## src/rtl/div_defs.sv

```systemverilog
// Shared definitions for the sequential restoring divider: FSM state encodings
// and the default operand width.
package div_defs;

    localparam int DEF_WIDTH = 8;

    typedef enum logic [1:0] {
        ST_IDLE = 2'd0,
        ST_RUN  = 2'd1,
        ST_DONE = 2'd2
    } state_t;

endpackage

```

## src/rtl/sub_step_n.sv

```systemverilog
// One restoring-division step: a ripple-borrow subtractor built from
// full-subtractor cells, followed by a restore mux.
module sub_step_n #(
    parameter int WIDTH = 8
) (
    input  logic [WIDTH:0]   shifted,
    input  logic [WIDTH-1:0] divisor,
    output logic [WIDTH-1:0] next_rem,
    output logic             q_bit
);

    logic [WIDTH:0] sub_b;
    logic [WIDTH:0] diff;
    logic [WIDTH:0] borrow;

    assign sub_b     = {1'b0, divisor};
    assign borrow[0] = 1'b0;

    genvar i;
    generate
        for (i = 0; i <= WIDTH; i++) begin : g_cell
            assign diff[i] = shifted[i] ^ sub_b[i] ^ borrow[i];
            // The top cell's borrow-out is not needed: the sign of the trial
            // difference already tells us whether to restore.
            if (i < WIDTH) begin : g_bo
                assign borrow[i+1] = (~shifted[i] & sub_b[i]) |
                                     (~(shifted[i] ^ sub_b[i]) & borrow[i]);
            end
        end
    endgenerate

    assign q_bit    = ~diff[WIDTH];
    assign next_rem = q_bit ? diff[WIDTH-1:0] : shifted[WIDTH-1:0];

endmodule

```

## src/rtl/divider_seq_n.sv

```systemverilog
// Sequential unsigned restoring divider, one shift-and-subtract step per clock,
// with a start/ready/done handshake and a divide-by-zero shortcut.
module divider_seq_n
    import div_defs::*;
#(
    parameter int WIDTH = DEF_WIDTH
) (
    input  logic             clk,
    input  logic             rst_n,
    input  logic             start,
    input  logic [WIDTH-1:0] dividend,
    input  logic [WIDTH-1:0] divisor,
    output logic             ready,
    output logic             done,
    output logic [WIDTH-1:0] quotient,
    output logic [WIDTH-1:0] remainder,
    output logic             div_by_zero
);

    localparam int CW = $clog2(WIDTH);

    state_t           state_q, state_d;
    logic [WIDTH-1:0] rem_q, rem_d;
    logic [WIDTH-1:0] q_q, q_d;
    logic [WIDTH-1:0] dvsr_q, dvsr_d;
    logic [CW-1:0]    cnt_q, cnt_d;
    logic [WIDTH-1:0] quotient_q, quotient_d;
    logic [WIDTH-1:0] remainder_q, remainder_d;
    logic             ready_q, ready_d;
    logic             done_q, done_d;
    logic             dbz_q, dbz_d;

    logic [WIDTH:0]   shifted;
    logic [WIDTH-1:0] next_rem;
    logic             q_bit;

    assign shifted = {rem_q, q_q[WIDTH-1]};

    sub_step_n #(.WIDTH(WIDTH)) u_step (
        .shifted  (shifted),
        .divisor  (dvsr_q),
        .next_rem (next_rem),
        .q_bit    (q_bit)
    );

    always_comb begin
        state_d     = state_q;
        rem_d       = rem_q;
        q_d         = q_q;
        dvsr_d      = dvsr_q;
        cnt_d       = cnt_q;
        quotient_d  = quotient_q;
        remainder_d = remainder_q;
        ready_d     = ready_q;
        done_d      = 1'b0;
        dbz_d       = dbz_q;
        case (state_q)
            ST_IDLE: begin
                if (start) begin
                    dvsr_d  = divisor;
                    ready_d = 1'b0;
                    if (divisor != '0) begin
                        state_d = ST_RUN;
                        rem_d   = '0;
                        q_d     = dividend;
                        cnt_d   = CW'(WIDTH - 1);
                        dbz_d   = 1'b0;
                    end else begin
                        state_d     = ST_DONE;
                        quotient_d  = '1;
                        remainder_d = dividend;
                        dbz_d       = 1'b1;
                        done_d      = 1'b1;
                    end
                end
            end
            ST_RUN: begin
                rem_d = next_rem;
                q_d   = {q_q[WIDTH-2:0], q_bit};
                if (cnt_q == '0) begin
                    // Results are published only here, never mid-division.
                    state_d     = ST_DONE;
                    quotient_d  = {q_q[WIDTH-2:0], q_bit};
                    remainder_d = next_rem;
                    done_d      = 1'b1;
                end else begin
                    cnt_d = cnt_q - CW'(1);
                end
            end
            ST_DONE: begin
                state_d = ST_IDLE;
                ready_d = 1'b1;
            end
            default: begin
                state_d = ST_IDLE;
                ready_d = 1'b1;
            end
        endcase
    end

    always_ff @(posedge clk or negedge rst_n) begin
        if (!rst_n) begin
            state_q     <= ST_IDLE;
            rem_q       <= '0;
            q_q         <= '0;
            dvsr_q      <= '0;
            cnt_q       <= '0;
            quotient_q  <= '0;
            remainder_q <= '0;
            ready_q     <= 1'b1;
            done_q      <= 1'b0;
            dbz_q       <= 1'b0;
        end else begin
            state_q     <= state_d;
            rem_q       <= rem_d;
            q_q         <= q_d;
            dvsr_q      <= dvsr_d;
            cnt_q       <= cnt_d;
            quotient_q  <= quotient_d;
            remainder_q <= remainder_d;
            ready_q     <= ready_d;
            done_q      <= done_d;
            dbz_q       <= dbz_d;
        end
    end

    assign ready       = ready_q;
    assign done        = done_q;
    assign quotient    = quotient_q;
    assign remainder   = remainder_q;
    assign div_by_zero = dbz_q;

endmodule

```

## config.mk

```make
export PLATFORM = asap7
export DESIGN_NAME = divider_seq_n
export DESIGN_NICKNAME = d
export VERILOG_FILES = /design/src/rtl/div_defs.sv /design/src/rtl/sub_step_n.sv /design/src/rtl/divider_seq_n.sv
export SDC_FILE = /design/constraint.sdc
export NUM_CORES = 1
export LEC_CHECK = 0
export BUFFER_PORTS_ARGS = -buffer_cell BUFx2_ASAP7_75t_R
export CORE_ASPECT_RATIO = 1.25
export CORE_MARGIN = 1.2
export CORE_UTILIZATION = 43
export CORNER = BC
export DETAILED_ROUTE_END_ITERATION = 16
export RECOVER_POWER = 100
export SLEW_MARGIN = 0
export SYNTH_ARGS = -nofsm -noshare
export SYNTH_HDL_FRONTEND = slang
export SYNTH_SLANG_ARGS = --single-unit
```

## constraint.sdc

```tcl
# times in ps, capacitances in fF
create_clock -name clk -period 855 [get_ports clk]
set_input_delay 256.5 -clock clk [delete_from_list [all_inputs] [get_ports clk]]
set_output_delay 256.5 -clock clk [all_outputs]
set_load 2 [all_outputs]
```

==> flow_metrics.tcl, run 1 <==
set metrics [dict create \
    crit_required_ps 883 \
    synth_top_cell_area_share_pct 46.7 \
    synth.distinct_cells 33 \
    cp_num_buf_inv 1 \
    finalSetupViolCount 0 \
    yosysTopAreaCell "DFFASRHQNx1" \
    crit_chain "BUFx2, OR4x1, OR3x1, NAND2x1, AO21x1" \
    cts_resized 0 \
    drc 0 \
    clk_latency_ps 42 \
    clk_pin_slew_ps 29 \
    vdd_drop_max_v 0.00324 \
    cts_sinks 48 \
    fillers 506 \
    yosysSeqAreaShare_pct 46.7 \
    netlist_area_um2 39.0 \
    cts_max_path_buffers 2 \
    postCtsSetupBuffers 0 \
    crit_slowest_cell "NAND2x1" \
    p_leak_nw 19.8 \
    post-route-period-util_pct 52.4 \
    drtIter0Drc 87 \
    critPathKind "in2reg" \
    grt.total_usage_pct 6.55 \
    maxClockFrequency_mhz 2230 \
    yosysWarnings 1 \
    drt-total-wl_um 734 \
    synth-seq-cells 48 \
    tns_ps 0 \
    dpl.hpwl_um 529 \
    cp-end-kind "flip-flop" \
    n_antenna_cell 0 \
    min_path_type "reg2reg" \
    area_growth_pct 13.9 \
    netlist_top_cells_area "DFFASRHQNx1 (47%), INVx1 (5.4%), OAI21x1 (5.1%)" \
    grt.overflow.total 0 \
    setup_slack_ps 407 \
    start_util_pct 45.1 \
    dpl.cell_count 405 \
    firstDrtPassIters 4 \
    critPathMaxFanout 18 \
    rows 38 \
    crit_family "simple AND/OR/NAND/NOR gates" \
    nNetsFinal 362 \
    power_density_mw_per_mm2 12300 \
    wl_per_cell_um 1.78 \
    finalPower_uw 545 \
    grt_pass1_vias 2466 \
    cp.arrival_ps 475 \
    drive_gt1_share_pct 20.5 \
    cts_hold_buf 0 \
    root_buffer "BUFx2" \
    grt_pass1_wl_um 1200 \
    fin_util_pct 51.3 \
    avgSynthCellArea_um2 0.148 \
    boundaryPins 38 \
    via_per_inst 6.35 \
    fin_skew_ps 3.70 \
    die_w_um 10.9 \
    vias 2618 \
    slew_headroom_pct 31.8 \
    place_ws_ps 393 \
    synth_cells 264 \
    drtAntennaViolNets 0 \
    dieArea_um2 142 \
    start_kind "input port" \
    layout_min_cycle_time_ps 448 \
    coreArea_um2 86.4 \
    htree_levels 2 \
    io_buffers 37 \
    maxSlewViolCount 0 \
    numCtsBuffers 5 \
    final_cells 412 \
    die_y_um 13.0 \
    layout_common_cells "INVx1 (48), DFFASRHQNx1 (48), TIEHIx1 (48)" \
    critical_path.max_stage_delay_ps 85 \
    maxCapViolCount 0 \
    tightest_slew_ps 218 \
    cts_tree "done" \
    gp_congestion 0.522 \
    grt_start_max_net_pins 49 \
    run_status "complete, no violations" \
    grt_setup_unrepaired "no" \
    finalHoldViolCount 0 \
]
## report_power, final
part           total [mW]  switching [mW]  internal [mW]  leakage (nW)
Sequential          0.191          0.0461          0.145          5.60
Clock              0.0446          0.0261         0.0185         0.522
Combinational       0.309           0.157          0.152          13.7
## cells by family after synthesis
group	Yosys count	share of synthesized area, %
fa+ha+maj	7	3.67
compound gates	74	21.8
buf+inv	67	10.7
flops	48	46.7
xor+xnor	2	0.823
simple gates	65	16.2
other cells	1	0.112
## metrics by stage
stage	instance area [um2]	hold slack, ps
3_3_place_gp	43.9	38.7
3_5_place_dp	43.9	38.2
2_1_floorplan	41.0	36.9
6_report	44.4	38.8
5_1_grt	44.4	40.3
4_1_cts	44.6	38.8
## cells in the mapped netlist
library cell	count
BUFx12f	1
XOR2x2	1
FAx1	7
AND4x1	1
OAI21x1	17
OA211x2	7
NAND3x2	1
BUFx3	2
AO21x1	17
AO31x2	1
DFFASRHQNx1	48
INVx1	48
AO32x1	8
AO22x1	1
OAI22x1	2
AOI22x1	8
AOI21x1	9
OR4x1	15
NAND2x2	1
XNOR2x2	1
AND2x2	9
AND3x1	20
NAND3x1	1
NOR2x1	1
OA21x2	4
TIEHIx1	1
OR3x2	1
BUFx2	10
OR4x2	1
NAND2x1	12
BUFx8	1
BUFx6f	5
OR3x1	2
## per-layer routing
| metal | track usage, % | up-vias | wire [um] |
|---|---|---|---|
| M7 | 0 | - | 0 |
| M6 | 0 | 0 | 0 |
| M5 | 2.25 | 0 | 25 |
| M4 | 2.16 | 23 | 53 |
| M3 | 12.9 | 133 | 352 |
| M2 | 14.8 | 1489 | 301 |
| M1 | - | 973 | - |
## sequential cells by signal, summed over array words and instances, names as in the netlist
signal,cells
rem_q,8
quotient,8
div_by_zero,1
ready,1
q_q,8
done,1
remainder,8
dvsr_q,8
cnt_q,3
state_q,2
## layout make-up
class / count / area [um2] / area share (%)
Sequential cell: 48 / 18.2 / 41.0
Multi-Input combinational cell: 148 / 16.4 / 36.9
Timing Repair Buffer: 37 / 2.70 / 6.08
Tap cell: 76 / 2.22 / 4.99
Inverter: 48 / 2.10 / 4.73
Tie cell: 48 / 2.10 / 4.73
Clock buffer: 7 / 0.714 / 1.61
## worst register-to-register path: stages (launching register included)
cell and delay, ps:
DFFASRHQNx1 53, INVx1 11, AND2x2 18, FAx1 15
INVx1 12, FAx1 17, INVx1 12, FAx1 17
INVx1 12, FAx1 17, INVx1 12, FAx1 17
INVx1 12, FAx1 22, FAx1 26, XNOR2x2 36
OR4x1 36, AO32x1 26, OAI21x1 7
## worst paths after layout
path                            cells after the start           end          from  slack [ps]
min in group asynchronous                           1        q_q[1]         rst_n         242
worst min-delay path                                1  remainder[1]  remainder[1]          39
max in group asynchronous                           1         ready         rst_n         549
worst min register to register                      1  remainder[1]  remainder[1]          39
worst max register to register                     18  remainder[1]     dvsr_q[0]         463
worst max-delay path                                5  remainder[0]    divisor[5]         407
No activity file was read; power rests on OpenSTA's default activity.
==> run 2, diff against run 1 <==
--- a/config.mk
+++ b/config.mk
@@ -11,6 +11,7 @@
 export CORE_UTILIZATION = 43
 export CORNER = BC
 export DETAILED_ROUTE_END_ITERATION = 16
+export PLACE_DENSITY = 0.66
 export RECOVER_POWER = 100
 export SLEW_MARGIN = 0
 export SYNTH_ARGS = -nofsm -noshare
==> constraint.sdc (replaced) <==
# times in ps, capacitances in fF
create_clock -name clk -period 370 [get_ports clk]
set_input_delay 111 -clock clk [delete_from_list [all_inputs] [get_ports clk]]
set_output_delay 111 -clock clk [all_outputs]
set_load 2 [all_outputs]
==> flow_metrics.tcl, run 2 (synthesized netlist as in run 1, its figures left out) <==
set metrics [dict create \
    run_status "finished, violations left" \
    violations "setup timing" \
    maxClockFrequency_mhz 2660 \
    grt.overflow.total 0 \
    cts_tree "done" \
    maxSlewViolCount 0 \
    setup_slack_ps -5.40 \
    grt_busiest_layer "M2" \
    cp.arrival_ps 402 \
    firstDrtPassIters 3 \
    drc 0 \
    wl_m3_um 379 \
    grtUsagem2_pct 14.7 \
    clk_latency_ps 41 \
    final_cells 420 \
    tightest_slew_ps 116 \
    wl_per_cell_um 1.79 \
    clk_pin_slew_ps 29 \
    m3_usage_pct 13.8 \
    root_buffer "BUFx2" \
    die_w_um 10.9 \
    finalPower_mw 1.25 \
    final_area_um2 45.1 \
    gp_congestion 0.552 \
    nNetsFinal 372 \
    maxCapViolCount 0 \
    drive_gt1_share_pct 23.0 \
    wl_m2_um 288 \
    area_growth_pct 15.6 \
    cts_hold_buf 0 \
    dieArea_um2 142 \
    cp-end-kind "flip-flop" \
    numCtsBuffers 5 \
    layout_min_cycle_time_ps 375 \
    critPathKind "reg2reg" \
    p_leak_nw 20.5 \
    vias 2696 \
    rows 38 \
    wl_m4_um 56 \
    finalHoldViolCount 0 \
    cts_resized 0 \
    boundaryPins 38 \
    place_ws_ps -4.45 \
    dpl.hpwl_um 551 \
    via_per_inst 6.42 \
    cts_max_path_buffers 2 \
    slew_headroom_pct 63.9 \
    cts_sinks 48 \
    vdd_drop_max_v 0.00644 \
    coreArea_um2 86.4 \
    finalSetupViolCount 8 \
    start_util_pct 45.1 \
    grt_pass1_vias 2625 \
    drtIter0Drc 70 \
    critPathMaxFanout 7 \
    n_antenna_cell 0 \
    crit_required_ps 397 \
    dpl.cell_count 415 \
    grt_setup_unrepaired "yes" \
    post-route-period-util_pct 101 \
    drt-total-wl_um 750 \
    htree_levels 2 \
    drtAntennaViolNets 0 \
    grt_start_max_net_pins 35 \
    die_y_um 13.0 \
    gr-usage-m4_pct 2.19 \
    place_area_um2 44.7 \
    layout_common_cells "INVx1 (48), DFFASRHQNx1 (48), TIEHIx1 (48)" \
    start_kind "flip-flop" \
    power_density_mw_per_mm2 27800 \
    grt_pass1_wl_um 1250 \
    min_path_type "reg2reg" \
    grt.total_usage_pct 6.74 \
    fin_skew_ps 3.94 \
    io_buffers 37 \
]
-- run 2: final timing paths --
path                         startpoint            to  slack, ps  cells after the start
max                           dvsr_q[0]  remainder[2]         -5                     18
min                        remainder[3]  remainder[3]         39                      1
max reg2reg                   dvsr_q[0]  remainder[2]         -5                     18
min reg2reg                remainder[3]  remainder[3]         39                      1
max in group asynchronous         rst_n          done        219                      2
min in group asynchronous         rst_n   quotient[7]         82                      1
-- run 2: metrics by stage --
| stage | setup TNS (ps) | hold WS (ps) | utilization (%) |
|---|---|---|---|
| CTS | -59.7 | 38.8 | 52.2 |
| finish | -36.3 | 38.6 | 52.1 |
| global route | -282 | 39.8 | 52.1 |
| detailed placement | -17.4 | 38.2 | 51.8 |
| global placement | 0 | 37.9 | 51.8 |
| floorplan | -15.5 | 36.9 | - |
-- run 2: final cells by class --
type	instances	area (um2)
Tie cell	48	2.10
Fill cell	492	41.4
Multi-Input combinational cell	148	16.5
Timing Repair Buffer	47	3.53
Inverter	48	2.10
Tap cell	76	2.22
Clock buffer	5	0.365
Sequential cell	48	18.2
-- run 2: layer usage --
metal	up-vias	part of all wire [%]
M3	127	51
M2	1554	38
M6	0	0
M4	25	7.5
M5	0	3.3
M1	990	-
M7	-	0
-- run 2: repair_timing --
action | CTS | global route
setup endpoints to repair | 10 | 17
pin swaps | 2 | 10
setup buffers | 0 | 0
-- run 2: critical path, cell delays in order (launching register included) --
cell	delay, ps
DFFASRHQNx1	47
INVx1	9
AND2x2	17
FAx1	14
INVx1	12
FAx1	17
INVx1	12
FAx1	16
INVx1	12
FAx1	17
INVx1	12
FAx1	17
INVx1	13
FAx1	24
FAx1	24
XOR2x2	31
OR4x1	32
AO32x1	26
OAI21x1	6
-- run 2: where the power goes --
group,internal (mW),switching [mW]
clock network,0.0185,0.0586
registers,0.334,0.0792
logic,0.362,0.401
total,0.714,0.539
==> run 3, diff against run 2 <==
--- a/config.mk
+++ b/config.mk
@@ -7,7 +7,7 @@
 export LEC_CHECK = 0
 export BUFFER_PORTS_ARGS = -buffer_cell BUFx2_ASAP7_75t_R
 export CORE_ASPECT_RATIO = 1.25
-export CORE_MARGIN = 1.2
+export CORE_MARGIN = 0.75
 export CORE_UTILIZATION = 43
 export CORNER = BC
 export DETAILED_ROUTE_END_ITERATION = 16
==> flow_metrics.tcl, run 3 (synthesized netlist as in run 1, its figures left out) <==
set metrics [dict create \
    wl_per_cell_um 1.73 \
    via_per_inst 6.28 \
    tightest_slew_ps 164 \
    slew_headroom_pct 48.9 \
    dpl.hpwl_um 520 \
    clk_latency_ps 42 \
    boundaryPins 38 \
    die_w_um 10.0 \
    die_y_um 12.1 \
    wl_m4_um 54 \
    crit_required_ps 398 \
    drt-total-wl_um 736 \
    cts_max_path_buffers 2 \
    htree_levels 2 \
    p_leak_nw 21.2 \
    cp.arrival_ps 405 \
    drc 0 \
    vdd_drop_max_v 0.00860 \
    drive_gt1_share_pct 23.6 \
    power_density_mw_per_mm2 28600 \
    io_buffers 37 \
    start_kind "flip-flop" \
    place_area_um2 44.6 \
    maxClockFrequency_mhz 2650 \
    grt_start_max_net_pins 49 \
    rr_worst_depth 18 \
    vias 2667 \
    cts_tree "done" \
    coreArea_um2 89.3 \
    clk_pin_slew_ps 31 \
    drtIter0Drc 68 \
    grt_pass1_wl_um 1210 \
    grt_pass1_vias 2495 \
    area_growth_pct 17.5 \
    rows 39 \
    maxCapViolCount 0 \
    fin_util_pct 51.3 \
    grt_setup_unrepaired "yes" \
    post-route-period-util_pct 102 \
    final_area_um2 45.8 \
    min_path_type "reg2reg" \
    firstDrtPassIters 3 \
    wl_m2_um 295 \
    critPathLaunch "dvsr_q[0]" \
    n_antenna_cell 0 \
    wl_m3_um 369 \
    finalSetupViolCount 9 \
    finalHoldViolCount 0 \
    setup_slack_ps -7.09 \
    critPathKind "reg2reg" \
    cp-end-kind "flip-flop" \
    grt.overflow.total 0 \
    r2r_start "dvsr_q[0]" \
    cts_hold_buf 0 \
    r2r_end "remainder[4]" \
    layout_min_cycle_time_ps 377 \
    layout_common_cells "INVx1 (48), DFFASRHQNx1 (48), TIEHIx1 (48)" \
    rrSetupSlack_ps -7 \
    gp_congestion 0.549 \
    run_status "finished, violations left" \
    grt.total_usage_pct 7.71 \
    dieArea_um2 122 \
    root_buffer "BUFx2" \
    drtAntennaViolNets 0 \
    nNetsFinal 372 \
    start_util_pct 43.6 \
    numCtsBuffers 5 \
    maxSlewViolCount 0 \
    endpoint "remainder[4]" \
    violations "setup timing" \
    cts_sinks 48 \
    critPathMaxFanout 7 \
    fin_skew_ps 4.21 \
]
## run 3: worst min-delay path by stage
stage / cells past startpoint / start / end
after floorplan: 1 / remainder[1] / remainder[1]
after global placement: 1 / remainder[5] / remainder[5]
after detailed placement: 1 / remainder[6] / remainder[6]
after CTS: 1 / remainder[6] / remainder[6]
after global routing: 1 / remainder[6] / remainder[6]
final: 1 / remainder[6] / remainder[6]
## run 3: final cells by class
| class | instances | area [um2] |
|---|---|---|
| fillers | 504 | 43.5 |
| flip-flops and latches | 48 | 18.2 |
| multi-input cells | 148 | 16.5 |
| repair buffers | 47 | 3.54 |
| well taps | 78 | 2.27 |
| inverters | 48 | 2.10 |
| tie cells | 48 | 2.10 |
| clock buffers | 8 | 1.01 |
## run 3: per-stage QoR
stage | power [mW] | setup TNS, ps | setup WS (ps) | cells | hold slack (ps)
after floorplan | 1.10 | -15.5 | -2.25 | 311 | 36.9
after global placement | 1.18 | 0 | 1.35 | 415 | 38.1
after detailed placement | 1.18 | -1.09 | -0.831 | 415 | 38.5
after CTS | 1.32 | -49.6 | -7.11 | 425 | 39.0
after global routing | 1.36 | -236 | -20.9 | 425 | 39.6
final | 1.31 | -48.2 | -7.09 | 425 | 38.6
## run 3: worst max-delay path: stages (launching register included)
cell and delay, ps:
DFFASRHQNx1 47, INVx1 9, AND2x2 17, FAx1 14, INVx1 12, FAx1 16, INVx1 12, FAx1 16
INVx1 12, FAx1 17, INVx1 12, FAx1 17, INVx1 14, FAx1 24, FAx1 24, XOR2x2 31
OR4x1 32, AO32x1 26, OAI21x1 7
## run 3: power breakdown
group / internal, mW / total [mW] / switching [mW] / leakage (nW)
combinational: 0.365 / 0.762 / 0.397 / 14.7
sequential: 0.334 / 0.415 / 0.0813 / 5.60
clock: 0.0674 / 0.132 / 0.0643 / 0.826
## run 3: what timing repair did
item	4_1_cts	5_1_grt
setup buffers	2	0
setup endpoints to repair	9	17
resized for setup	0	0
pin swaps	2	10
## run 3: per-layer routing
metal  share of wire (%)  vias up  GRT usage [%]
M1                     -      993              -
M2                    40     1510           18.9
M3                    50      142           14.9
M4                   7.3       22           2.09
M5                   2.3        0           2.08
M6                     0        0              0
M7                     0        -              0
